--- src/rtl/seven_segment_counter_mux_if.sv ---
// Control inputs and display/count outputs of the multiplexed 7-segment counter.
// The master drives the controls; the slave (the counter) drives the results.
interface seven_segment_counter_mux_if #(
  parameter int NDIG = 2,
  parameter int DW   = 7
);
  logic              enable;
  logic              up;
  logic              dec;
  logic              load;
  logic [4*NDIG-1:0] load_value;
  logic              blank_lz;
  logic [4*NDIG-1:0] count;
  logic              wrap;
  logic [DW-1:0]     led_port;
  logic [NDIG-1:0]   sel;

  modport master (
    output enable, up, dec, load, load_value, blank_lz,
    input  count, wrap, led_port, sel
  );

  modport slave (
    input  enable, up, dec, load, load_value, blank_lz,
    output count, wrap, led_port, sel
  );
endinterface

--- src/rtl/seven_segment_counter_mux.sv ---
// N-digit hex/BCD up/down counter with tick divider, parallel load and a
// time-multiplexed 7-segment display stage with optional leading-zero blanking.
module seven_segment_counter_mux #(
  parameter int NDIG     = 2,
  parameter int DW       = 7,
  parameter int TICK_DIV = 12000000,
  parameter int SCAN_DIV = 120000
) (
  input logic                   clk,
  input logic                   reset,
  seven_segment_counter_mux_if.slave bus
);
  localparam int CW = 4 * NDIG;
  localparam int TW = (TICK_DIV > 1) ? $clog2(TICK_DIV) : 1;
  localparam int SW = (SCAN_DIV > 1) ? $clog2(SCAN_DIV) : 1;
  localparam int IW = (NDIG > 1) ? $clog2(NDIG) : 1;

  logic [TW-1:0]   tdiv_q, tdiv_d;
  logic [SW-1:0]   sdiv_q, sdiv_d;
  logic [IW-1:0]   idx_q, idx_d;
  logic [CW-1:0]   count_q, count_d;
  logic            wrap_q, wrap_d;
  logic [NDIG-1:0] sel_q, sel_d;
  logic [DW-1:0]   led_q, led_d;
  logic            tick;
  logic [NDIG-1:0] blank;
  logic [3:0]      shown;

  function automatic logic [6:0] seg(input logic [3:0] d);
    case (d)
      4'h0: seg = 7'h3F;
      4'h1: seg = 7'h06;
      4'h2: seg = 7'h5B;
      4'h3: seg = 7'h4F;
      4'h4: seg = 7'h66;
      4'h5: seg = 7'h6D;
      4'h6: seg = 7'h7D;
      4'h7: seg = 7'h07;
      4'h8: seg = 7'h7F;
      4'h9: seg = 7'h6F;
      4'hA: seg = 7'h77;
      4'hB: seg = 7'h7C;
      4'hC: seg = 7'h39;
      4'hD: seg = 7'h5E;
      4'hE: seg = 7'h79;
      default: seg = 7'h71;
    endcase
  endfunction

  assign tick = bus.enable && (tdiv_q == TW'(TICK_DIV - 1));

  // Counter: carry/borrow ripples from digit 0; whatever leaves the top digit is the wrap.
  always_comb begin : count_logic
    logic [3:0] nib;
    logic       carry;
    nib     = '0;
    carry   = 1'b1;
    count_d = count_q;
    wrap_d  = 1'b0;
    if (!bus.enable || tick) tdiv_d = '0;
    else                     tdiv_d = tdiv_q + 1'b1;

    if (bus.load) begin
      tdiv_d = '0;
      for (int unsigned i = 0; i < NDIG; i++) begin
        nib = bus.load_value[4*i +: 4];
        count_d[4*i +: 4] = (bus.dec && nib > 4'd9) ? 4'd9 : nib;
      end
    end else if (tick) begin
      for (int unsigned i = 0; i < NDIG; i++) begin
        nib = count_q[4*i +: 4];
        if (carry) begin
          if (bus.up) begin
            if (bus.dec ? (nib >= 4'd9) : (nib == 4'hF)) begin
              nib = 4'd0;
            end else begin
              nib   = nib + 4'd1;
              carry = 1'b0;
            end
          end else begin
            if (nib == 4'd0) begin
              nib = bus.dec ? 4'd9 : 4'hF;
            end else if (bus.dec && nib > 4'd9) begin
              nib   = 4'd9;
              carry = 1'b0;
            end else begin
              nib   = nib - 4'd1;
              carry = 1'b0;
            end
          end
        end
        count_d[4*i +: 4] = nib;
      end
      wrap_d = carry;
    end
  end

  always_comb begin
    sdiv_d = sdiv_q + 1'b1;
    idx_d  = idx_q;
    if (sdiv_q == SW'(SCAN_DIV - 1)) begin
      sdiv_d = '0;
      idx_d  = (idx_q == IW'(NDIG - 1)) ? '0 : idx_q + 1'b1;
    end
  end

  // Scan from the top digit down so "all higher digits zero" accumulates in one pass.
  always_comb begin : blank_logic
    logic allz;
    int unsigned i;
    allz  = 1'b1;
    blank = '0;
    i     = 0;
    for (int unsigned k = 0; k < NDIG; k++) begin
      i        = NDIG - 1 - k;
      allz     = allz && (count_q[4*i +: 4] == 4'd0);
      blank[i] = bus.blank_lz && allz && (i != 0);
    end
  end

  always_comb begin
    shown = count_q[4*idx_q +: 4];
    sel_d = NDIG'(1) << idx_q;
    led_d = blank[idx_q] ? '0 : DW'(seg(shown));
  end

  always_ff @(posedge clk) begin
    if (reset) begin
      tdiv_q  <= '0;
      sdiv_q  <= '0;
      idx_q   <= '0;
      count_q <= '0;
      wrap_q  <= 1'b0;
      sel_q   <= '0;
      led_q   <= '0;
    end else begin
      tdiv_q  <= tdiv_d;
      sdiv_q  <= sdiv_d;
      idx_q   <= idx_d;
      count_q <= count_d;
      wrap_q  <= wrap_d;
      sel_q   <= sel_d;
      led_q   <= led_d;
    end
  end

  assign bus.count    = count_q;
  assign bus.wrap     = wrap_q;
  assign bus.sel      = sel_q;
  assign bus.led_port = led_q;
endmodule

--- src/flat_wrapper.sv ---
// flat-port wrapper written by rule: the top's interface ports become plain ports
module seven_segment_counter_mux_flat 
#(
  parameter int NDIG     = 2,
  parameter int DW       = 7,
  parameter int TICK_DIV = 12000000,
  parameter int SCAN_DIV = 120000
)
  (clk, reset, bus_enable, bus_up, bus_dec, bus_load, bus_load_value, bus_blank_lz, bus_count, bus_wrap, bus_led_port, bus_sel);
  seven_segment_counter_mux_if #(.NDIG(NDIG), .DW(DW)) bus_i ();
  input logic clk;
  input logic reset;
  input wire logic [$bits(bus_i.enable)-1:0] bus_enable;
  input wire logic [$bits(bus_i.up)-1:0] bus_up;
  input wire logic [$bits(bus_i.dec)-1:0] bus_dec;
  input wire logic [$bits(bus_i.load)-1:0] bus_load;
  input wire logic [$bits(bus_i.load_value)-1:0] bus_load_value;
  input wire logic [$bits(bus_i.blank_lz)-1:0] bus_blank_lz;
  output wire logic [$bits(bus_i.count)-1:0] bus_count;
  output wire logic [$bits(bus_i.wrap)-1:0] bus_wrap;
  output wire logic [$bits(bus_i.led_port)-1:0] bus_led_port;
  output wire logic [$bits(bus_i.sel)-1:0] bus_sel;
  assign bus_i.enable = bus_enable;
  assign bus_i.up = bus_up;
  assign bus_i.dec = bus_dec;
  assign bus_i.load = bus_load;
  assign bus_i.load_value = bus_load_value;
  assign bus_i.blank_lz = bus_blank_lz;
  assign bus_count = bus_i.count;
  assign bus_wrap = bus_i.wrap;
  assign bus_led_port = bus_i.led_port;
  assign bus_sel = bus_i.sel;
  seven_segment_counter_mux #(.NDIG(NDIG), .DW(DW), .TICK_DIV(TICK_DIV), .SCAN_DIV(SCAN_DIV)) u_core (.clk(clk), .reset(reset), .bus(bus_i));
endmodule
--- config.mk ---
export PLATFORM = asap7
export DESIGN_NAME = seven_segment_counter_mux_flat
export DESIGN_NICKNAME = d
export VERILOG_FILES = /design/src/rtl/seven_segment_counter_mux_if.sv /design/src/rtl/seven_segment_counter_mux.sv /design/src/flat_wrapper.sv
export SDC_FILE = /design/constraint.sdc
export NUM_CORES = 1
export LEC_CHECK = 0
export ABC_AREA = 1
export BUFFER_PORTS_ARGS = -buffer_cell BUFx2_ASAP7_75t_R
export CAP_MARGIN = 10
export CORE_MARGIN = 1
export CORE_UTILIZATION = 40
export CORNER = TC
export CTS_CLUSTER_DIAMETER = 40
export DETAILED_ROUTE_END_ITERATION = 16
export GPL_TIMING_DRIVEN = 0
export PLACE_DENSITY = 0.71
export SLEW_MARGIN = 20
export SYNTH_ARGS = -nofsm -noshare
export SYNTH_HDL_FRONTEND = slang
export SYNTH_SLANG_ARGS = --single-unit
--- constraint.sdc ---
# times in ps, capacitances in fF
create_clock -name clk -period 270 [get_ports clk]
set_input_delay 27 -clock clk [delete_from_list [all_inputs] [get_ports clk]]
set_output_delay 27 -clock clk [all_outputs]
set_load 5 [all_outputs]
Yosys cells after proc, flatten, opt, wreduce, memory -nomap -nowiden
Memory sizes are Yosys's and may differ from the RTL's. A register that Yosys moved wholly into a read port is not among the register bits.
Index checks and enable logic that the tools add are counted.
{"block": "totals", "ff_bits": 53, "input_bits": 15, "mem_count": 1, "elab_cells": 74, "rom_bits": 112, "output_inout_bits": 18}
{"name": "(no name shown)", "words": 16, "word_bits": 7, "rd": 1, "rd_clocked_by_memory_dff": 1, "write_ports": 0, "line": "seven_segment_counter_mux.sv:30", "text": "case (d)"}
{"block": "classes", "n_lt_le_gt_ge": 7, "n_addsub": 7, "n_reduce_logical": 17, "mux": 27, "n_shift": 2, "bitwise_logic": 2, "eq_ne": 4}
{"operator": "two-way mux 4 bit", "count": 11}
{"operator": "adder 24 x 1 -> 24 bit (second input constant)", "count": 1}
{"operator": "== test 24 bit (second input constant)", "count": 1}
{"operator": "adder 17 x 1 -> 17 bit (second input constant)", "count": 1}
{"operator": "== test 17 bit (second input constant)", "count": 1}
{"operator": "> comparator 4 bit (second input constant)", "count": 4}
{"operator": "two-way mux 8 bit", "count": 2}
{"operator": "two-way mux 1 bit", "count": 13}
{"operator": "adder 4 x 1 -> 4 bit (second input constant)", "count": 2}
{"operator": "== test 4 bit (second input constant)", "count": 2}
{"operator": ">= comparator 4 bit (second input constant)", "count": 2}
{"operator": "logical NOT 4 bit", "count": 2}
{"operator": "indexed part select 8 x 4 -> 4 bit", "count": 1}
{"operator": "subtractor 4 x 1 -> 4 bit (second input constant)", "count": 2}
{"operator": "logical AND 1 bit", "count": 6}
{"operator": "nonzero test 2 bit", "count": 2}
{"operator": "OR reduction 2 bit", "count": 2}
{"operator": "OR reduction 4 bit", "count": 1}
{"operator": "two-way mux 3 bit", "count": 1}
{"operator": "OR reduction 3 bit", "count": 1}
{"operator": "< comparator 1 x 2 -> 1 bit (second input constant)", "count": 1}
{"operator": "NOT 1 bit", "count": 2}
{"operator": "AND reduction 2 bit", "count": 1}
{"operator": "left shift 1 x 1 -> 2 bit (first input constant)", "count": 1}
{"operator": "3 further kinds", "count": 3}

Logic depth before layout (Yosys ltp)
Gate-level depths: netlist of run 1.
{"block": "depth", "word_depth": 9, "ltp_mapped": 10, "depth_no_buf": 9}

Worst setup path before layout of run 1
OpenSTA, ideal clock, no wires.
{"block": "synth_path", "path_kind": "reg-to-reg", "from": "register u_core.tdiv_q[0]", "to": "register u_core.tdiv_q[16]", "arrival_time_ps": 257.9, "stages_incl_launch_ff": 9, "setup_ps": 18.8, "setup_slack_ps": -6.7, "path_buffers": 1, "cell_sequence": "DFFHQNx1 > NOR2x2 > NAND2x2 > NOR3x2 > NAND3x2 > NAND2x2 > INVx6 > BUFx12f > AND3x4"}
{"block": "synth_between", "elab_chain_cells": 4, "word_cells_on_any_way": 5}
{"item": "from (decl)", "line": "seven_segment_counter_mux.sv:18", "text": "logic [TW-1:0] tdiv_q, tdiv_d;"}
{"item": "from (signal assigned)", "line": "seven_segment_counter_mux.sv:137", "text": "tdiv_q <= tdiv_d;"}
{"item": "branches (longest 4 deep; another with adder 24 x 1 -> 24 bit)"}
Several ways; the timed one is not identified.
A chain may end at the register's enable or synchronous reset.

Worst setup path in the final report of run 1
{"block": "layout_path", "from": "register u_core.tdiv_q[3]", "to": "register u_core.tdiv_q[16]"}
Same word-level chain as after synthesis.

==> impl_metrics.toml, run 1 <==
[drt]
antenna_left = 0
wl_per_cell_um = 1.47
vias_per_cell = 5.91
drt_iter0_drc = 88
via_count = 3717
first_pass_iters = 3
drc = 0
wl_um = 924

[place]
place_congestion = 0.529
hpwl_um = 718
numPortBuffers = 29
place_area_um2 = 61.0

[layout]
syn_to_final_growth_pct = 18.1
final_cell_mix = "67 x NOR2x1, 61 x INVx1, 58 x DFFHQNx1"
layout-drive-gt1-share_pct = 32.4
nets = 553
design_area_um2 = 66.5
layout_commonest_cell = "NOR2x1"
antenna_cells = 0

[power_and_ir_drop]
ir_drop_uv = 3650
pwr_density_cell_nw_per_um2 = 10300
p_leak_nw = 58.3

[run]
maxCapViolations = 0

[clocking]
clockBufferDepth = 2
cts.sinks = 60
cts_root_buffer = "BUFx4"
cts_tree = "built"
cts_made_buffers = 9
clkTransAtPathRegs_ps = 23
h-tree-depth = 3
worstSkewPairLatency_ps = 63

[grt]
grt_max_degree = 12
grt_usage_pct = 6.23
grt_pass1_wl_um = 1560
overflow = 0
first_global_vias = 3561

[sta]
clock_skew_ps = 4.17
final_hold_viol_count = 0
slew_headroom_pct = 80.6
holdWs_ps = 4.32
tightest_slew_ps = 62.1
setup_viol = 0
rsz0062_at_grt = "true"
fmax_ghz = 3.76
drv_slew = 0
period_needed_ps = 266
fin_crit_sh_pct = 98.5

[logic_synthesis]
synth.distinct_cells = 33
ys_seq_area_share_pct = 31.0
syn_inst = 466
ys_warn_count = 1
syn-num-nets = 481
synth_area_um2 = 56.4
ys_ff_latch = 60
ys_async_sr_fraction_pct = 0
syn_area_per_cell_um2 = 0.121
synth_ff_type = "DFFHQNx1"

[setup_path]
path_class = "register to register"
worstPathRequired_ps = 321
cp_max_fo = 5
critPathLaunchType = "register"
cp-end-kind = "register"
worstPathArrival_ps = 317

[die]
fp.dieH_um = 13.9
start_util_pct = 41.0
rows = 43
dieArea_um2 = 192
io_pins = 33
die_w_um = 13.9
coreArea_um2 = 137

[run_status]
run_status = "completed"

[hold_path]
hold_class = "input pin to register"
## where the power goes
part	switching, mW	internal, mW
combinational	0.0754	0.0520
sequential	0.00562	0.271
clock	0.104	0.174
## synth_stat cells (6+ instances only)
cell type,instances,area (um^2)
AOI21x1,31,3.62
NOR2x1,68,5.95
AND2x2,16,1.40
AO21x1,19,1.66
NAND3x1,9,1.44
DFFHQNx1,60,17.5
AND3x1,29,2.54
INVx2,8,0.467
AND3x4,10,2.04
INVx1,63,2.76
BUFx2,6,0.437
XOR2x2,7,1.12
OA21x2,13,1.33
OAI21x1,25,2.92
NAND2x1,51,4.46
OR3x1,10,0.875
## worst paths after layout
path | depth (start not counted) | endpoint | from | slack [ps]
worst max-delay path | 7 | u_core.tdiv_q[16] | u_core.tdiv_q[3] | 4
worst min-delay path | 4 | u_core.bus.count[7] | bus_load_value[7] | 4
worst max register to register | 7 | u_core.tdiv_q[16] | u_core.tdiv_q[3] | 4
worst min register to register | 1 | u_core.tdiv_q[21] | u_core.tdiv_q[21] | 55
## worst max-delay path: stages (launching register included)
cell	delay [ps]
DFFHQNx1	69
NOR2x2	21
NAND2x2	22
NOR3x2	26
NAND3x1	39
NOR2x2	30
NAND2x1	18
AND3x4	27
## final cells by class
| type | count | area [um^2] |
|---|---|---|
| Fill cell | 700 | 70.8 |
| Multi-Input combinational cell | 320 | 34.2 |
| Sequential cell | 60 | 17.5 |
| Timing Repair Buffer | 61 | 5.03 |
| Inverter | 73 | 3.48 |
| Tap cell | 86 | 2.51 |
| Clock buffer | 14 | 2.32 |
| Buffer | 13 | 1.31 |
| Clock inverter | 2 | 0.175 |
## kinds of logic after synthesis
family	synth area share [%]
compound gates	18.0
xor+xnor	3.42
buf+inv	8.46
flops	31.0
simple gates	39.1
## routing by layer
metal  track usage (%)  routed length, um
M6                   0                  0
M3                12.1                448
M4                2.87                 66
M7                   0                  0
M5                1.56                 21
M2                13.9                388
## sequential cells by signal, summed over array words and instances, names as in the netlist
signal / flops
u_core.bus.led_port: 7
u_core.bus.wrap: 1
u_core.bus.sel: 2
u_core.bus.count: 8
u_core.sdiv_q: 17
u_core.idx_q: 1
u_core.tdiv_q: 24
## per-stage QoR
step / cells / utilization [%] / worst slack, ps / setup TNS, ps / power (mW)
2_1_floorplan: 466 / - / -4.16 / -29.7 / 0.387
3_3_place_gp: 581 / 44.4 / -24.2 / -298 / 0.406
3_5_place_dp: 581 / 44.4 / -25.2 / -336 / 0.407
4_1_cts: 616 / 47.6 / 3.27 / 0 / 0.685
5_1_grt: 629 / 48.5 / -4.93 / -13.4 / 0.703
6_report: 629 / 48.5 / 4.03 / 0 / 0.682
## repair_timing
action                                  in CTS  in global routing
setup buffers                               15                 11
hold buffers                                 4                  2
resized for setup                            4                  4
endpoints found under the hold margin        4                  2
pin swaps                                    5                  5
endpoints found under the setup margin      25                 35
No activity file was read; power rests on OpenSTA's default activity.
==> inputs of run 2 (changes only) <==
--- a/config.mk
+++ b/config.mk
@@ -7,13 +7,11 @@
 export LEC_CHECK = 0
 export ABC_AREA = 1
 export BUFFER_PORTS_ARGS = -buffer_cell BUFx2_ASAP7_75t_R
-export CAP_MARGIN = 10
 export CORE_MARGIN = 1
 export CORE_UTILIZATION = 40
 export CORNER = TC
 export CTS_CLUSTER_DIAMETER = 40
 export DETAILED_ROUTE_END_ITERATION = 16
-export GPL_TIMING_DRIVEN = 0
 export PLACE_DENSITY = 0.71
 export SLEW_MARGIN = 20
 export SYNTH_ARGS = -nofsm -noshare
==> impl_metrics.toml, run 2 (same netlist as run 1, synthesis figures left out) <==
[run_status]
run_status = "completed"

[drt]
drt_iter0_drc = 96
antenna_left = 0
drc = 0
via_count = 3872
wl_per_cell_um = 1.49
first_pass_iters = 4
vias_per_cell = 6.08
wl_um = 949

[layout]
register_area_um2 = 17.5
nFillCells = 697
syn_to_final_growth_pct = 17.0
layout-drive-gt1-share_pct = 32.5
nets = 561
top_register = "u_core.tdiv_q"
design_area_um2 = 65.9
antenna_cells = 0
layout_commonest_cell = "NOR2x1"
final_cell_mix = "68 x NOR2x1, 63 x INVx1, 57 x DFFHQNx1"
multi_input_area_um2 = 34.1
largest_reg_flops = 24

[sta]
drv_slew = 0
clock_skew_ps = 4.73
tightest_slew_ps = 80.6
layout_setup_ws_ps = 6.17
fin_crit_sh_pct = 97.7
holdWs_ps = 4.34
rsz0062_at_grt = "true"
slew_headroom_pct = 74.8
setup_viol = 0
period_needed_ps = 264
fmax_ghz = 3.79
final_hold_viol_count = 0

[setup_path]
r2r-start = "u_core.tdiv_q[0]"
crit_family = "simple AND/OR/NAND/NOR gates"
max_stage_delay_ps = 64
cp_slowest_cell = "DFFHQNx1"
crit_path_cell_trace = "NOR2x2 > NAND2x2 > NOR2x2 > NAND2x2 > NOR2x2 > NAND2x1 > OR2x2 > NAND2x1 > NOR2x1"
worstPathRequired_ps = 319
r2r-end = "u_core.tdiv_q[20]"
critPathLaunchType = "register"
cp_max_fo = 5
r2r_slack_ps = 6
worstPathArrival_ps = 313
crit_top_cell = "NOR2x2"
worst-path-buf-inv = 0
rr_worst_depth = 9
path_class = "register to register"
cp-end-kind = "register"

[power_and_ir_drop]
p_clk_share_pct = 32.6
ir_drop_uv = 3340
pwr-share-seq_pct = 46.5
intPower_mw = 0.418
switching_share_pct = 30.4
p_leak_nw = 57.3
switchingPower_mw = 0.183
pwr-share-comb_pct = 20.9
pwr_density_cell_nw_per_um2 = 9110

[hold_path]
min_to = "u_core.bus.sel[1]"
hold_class = "input pin to register"
hold_start = "reset"
min_path_cells = 3

[run]
maxCapViolations = 0

[clocking]
cts_root_buffer = "BUFx4"
h-tree-depth = 3
cts.sinks = 60
cts_made_buffers = 9
clockBufferDepth = 2
cts_tree = "built"
worstSkewPairLatency_ps = 63
clkTransAtPathRegs_ps = 21

[place]
hpwl_um = 770
numPortBuffers = 32
place_area_um2 = 63.5
place_congestion = 0.552
place_ws_ps = 2.28

[die]
coreArea_um2 = 137
start_util_pct = 41.0
die_w_um = 13.9
fp.dieH_um = 13.9
rows = 43
io_pins = 33
dieArea_um2 = 192

[grt]
grt_max_degree = 16
grt_pass1_wl_um = 1630
grt_usage_pct = 6.43
first_global_vias = 3797
overflow = 0
==> run 2: cell type report <==
class	count	area share [%]
Clock buffer	13	2.10
Clock inverter	3	0.376
Inverter	73	5.24
Multi-Input combinational cell	320	51.7
Sequential cell	60	26.6
Tap cell	86	3.80
Timing Repair Buffer	82	10.2
==> run 2: metal layers <==
layer  vias to the layer above  global-route usage [%]  routed length, um
M7                           -                       0                  0
M6                           0                       0                  0
M5                           0                    2.20                 27
M4                          30                    2.01                 58
M3                         136                    12.9                460
M2                        2061                    14.2                402
M1                        1645                       -                  -
==> run 2: worst min-delay path, cell delays in order <==
cell    delay [ps]
BUFx2           13
BUFx2           26
NOR2x1          13
==> run 2: worst max-delay path by stage <==
stage,start,endpoint,slack [ps],cells past startpoint
after CTS,u_core.tdiv_q[1],u_core.tdiv_q[20],2,9
final,u_core.tdiv_q[0],u_core.tdiv_q[20],6,9
after global placement,u_core.bus.count[2],u_core.bus.count[6],9,9
after detailed placement,u_core.tdiv_q[0],u_core.tdiv_q[20],2,9
after floorplan,u_core.tdiv_q[0],u_core.tdiv_q[16],-4,8
after global routing,u_core.tdiv_q[1],u_core.tdiv_q[20],-6,9
==> run 2: power by group through the flow <==
stage | clock, mW | sequential, mW | combinational, mW
final | 0.196 | 0.279 | 0.126
after global placement | 0 | 0.290 | 0.122
after global routing | 0.209 | 0.280 | 0.132
after floorplan | 0 | 0.287 | 0.0994
after detailed placement | 0 | 0.290 | 0.123
after CTS | 0.200 | 0.279 | 0.123
==> run 2: timing repair <==
item / in CTS / in global routing
hold buffers: 3 / 0
endpoints found under the hold margin: 4 / 0
setup endpoints to repair: 0 / 8
setup buffers: 0 / 6
gates resized for setup: 0 / 2
==> run 2: stage by stage <==
| step | util (%) | instances | setup TNS (ps) | power [mW] |
|---|---|---|---|---|
| 2_1_floorplan | - | 466 | -29.7 | 0.387 |
| 3_3_place_gp | 46.3 | 612 | 0 | 0.411 |
| 3_5_place_dp | 46.3 | 612 | 0 | 0.412 |
| 4_1_cts | 47.6 | 631 | 0 | 0.603 |
| 5_1_grt | 48.0 | 637 | -10.1 | 0.620 |
| 6_report | 48.0 | 637 | 0 | 0.600 |
==> inputs of run 3 (changes only) <==
--- a/config.mk
+++ b/config.mk
@@ -6,8 +6,7 @@
 export NUM_CORES = 1
 export LEC_CHECK = 0
 export ABC_AREA = 1
-export BUFFER_PORTS_ARGS = -buffer_cell BUFx2_ASAP7_75t_R
-export CORE_MARGIN = 1
+export BUFFER_PORTS_ARGS = -buffer_cell BUFx3_ASAP7_75t_R
 export CORE_UTILIZATION = 40
 export CORNER = TC
 export CTS_CLUSTER_DIAMETER = 40
==> impl_metrics.toml, run 3 (same netlist as run 1, synthesis figures left out) <==
[hold_path]
hold_class = "input pin to register"
hold_start = "reset"

[drt]
via_count = 3886
antenna_left = 0
vias_per_cell = 6.10
route.m3.wl_um = 461
drt_iter0_drc = 57
wl_um = 964
m4WireLength_um = 71
drc = 0
wirelength_m2_um = 398
first_pass_iters = 2
wl_per_cell_um = 1.51

[die]
dieArea_um2 = 192
fp.dieH_um = 13.9
rows = 43
coreArea_um2 = 137
start_util_pct = 41.0
die_w_um = 13.9
io_pins = 33

[setup_path]
critical_path.startpoint = "u_core.tdiv_q[1]"
cp-end-kind = "register"
cp_max_fo = 5
critPathLaunchType = "register"
worstPathRequired_ps = 322
crit_path_cell_trace = "NOR2x2 > NAND2x2 > NOR2x2 > NAND2x2 > NOR2x2 > NAND2x2 > NOR2x1 > OR2x2 > NOR2x1"
max_stage_delay_ps = 67
r2r-start = "u_core.tdiv_q[1]"
cp_slowest_cell = "DFFHQNx1"
worstPathArrival_ps = 314
path_class = "register to register"

[clocking]
cts_made_buffers = 9
clkTransAtPathRegs_ps = 26
cts.sinks = 60
cts_tree = "built"
clockBufferDepth = 2
h-tree-depth = 3
worstSkewPairLatency_ps = 65
cts_root_buffer = "BUFx4"

[sta]
slew_headroom_pct = 74.8
holdWs_ps = 8.26
layout_setup_ws_ps = 7.82
fmax_ghz = 3.81
fin_crit_sh_pct = 97.1
tightest_slew_ps = 80.7
setup_viol = 0
rsz0062_at_grt = "true"
drv_slew = 0
final_hold_viol_count = 0
period_needed_ps = 262
clock_skew_ps = 5.21

[layout]
register_area_um2 = 17.5
layout_commonest_cell = "BUFx3"
design_area_um2 = 67.5
final_cell_mix = "73 x BUFx3, 68 x NOR2x1, 62 x INVx1"
syn_to_final_growth_pct = 19.8
multi_input_area_um2 = 34.1
nFillCells = 705
largest_reg_flops = 24
antenna_cells = 0
layout-drive-gt1-share_pct = 32.3
nets = 561
top_register = "u_core.tdiv_q"

[run]
maxCapViolations = 0

[place]
hpwl_um = 765
place_ws_ps = 7.02
place_congestion = 0.540
numPortBuffers = 32
place_area_um2 = 64.1

[power_and_ir_drop]
power_mw = 0.673
ir_drop_uv = 5290
p_leak_nw = 59.9
pwr_density_cell_nw_per_um2 = 9970

[run_status]
run_status = "completed"

[grt]
overflow = 0
first_global_vias = 3703
grt_pass1_wl_um = 1610
grt_usage_pct = 6.41
grt_max_degree = 16
run 3: changes by cell type in the layout (fill, tap and decap cells not counted), sizes merged:
cell     previous run  this run
BUF                95        93
CKINVDC             0         2
run 3: layout make-up:
type                            count  area share [%]
Multi-Input combinational cell    320            50.5
Sequential cell                    60            25.9
Timing Repair Buffer               82            10.6
Inverter                           73            5.14
Tap cell                           86            3.71
Clock buffer                       11            2.66
Clock inverter                      5            1.40
run 3: final timing paths:
path	endpoint	slack, ps	cells past startpoint
setup / recovery	u_core.tdiv_q[18]	8	9
hold / removal	u_core.sdiv_q[5]	8	4
setup reg to reg	u_core.tdiv_q[18]	8	9
hold reg to reg	u_core.bus.sel[1]	54	1
run 3: where the power goes:
group	total (mW)	internal (mW)	switching [mW]
Sequential	0.279	0.271	0.00812
Combinational	0.127	0.0544	0.0729
Clock	0.267	0.146	0.121
run 3: layer usage:
metal	global-route usage, %	vias to the layer above	part of all wire (%)
M2	14.0	2046	41
M6	0	0	0
M4	1.89	29	7.4
M7	0	-	0
M3	12.7	166	48
M1	-	1645	-
M5	2.72	0	3.3
run 3: metrics by stage:
step / setup TNS, ps / utilization (%) / std cells
2_1_floorplan: -29.7 / - / 466
3_3_place_gp: 0 / 46.7 / 612
3_5_place_dp: 0 / 46.7 / 612
4_1_cts: 0 / 49.0 / 635
5_1_grt: -4.22 / 49.2 / 637
6_report: 0 / 49.2 / 637
run 3: what timing repair did:
item,in CTS,in global routing
hold endpoints to repair,7,0
setup buffers,0,2
hold buffers,7,0
gates resized for setup,0,1
endpoints found under the setup margin,0,8
run 3: worst max-delay path, delay by kind of cell (launching register included):
family | cells | cell delay, ps
flip-flops | 1 | 67
AND/OR/NAND/NOR | 9 | 180
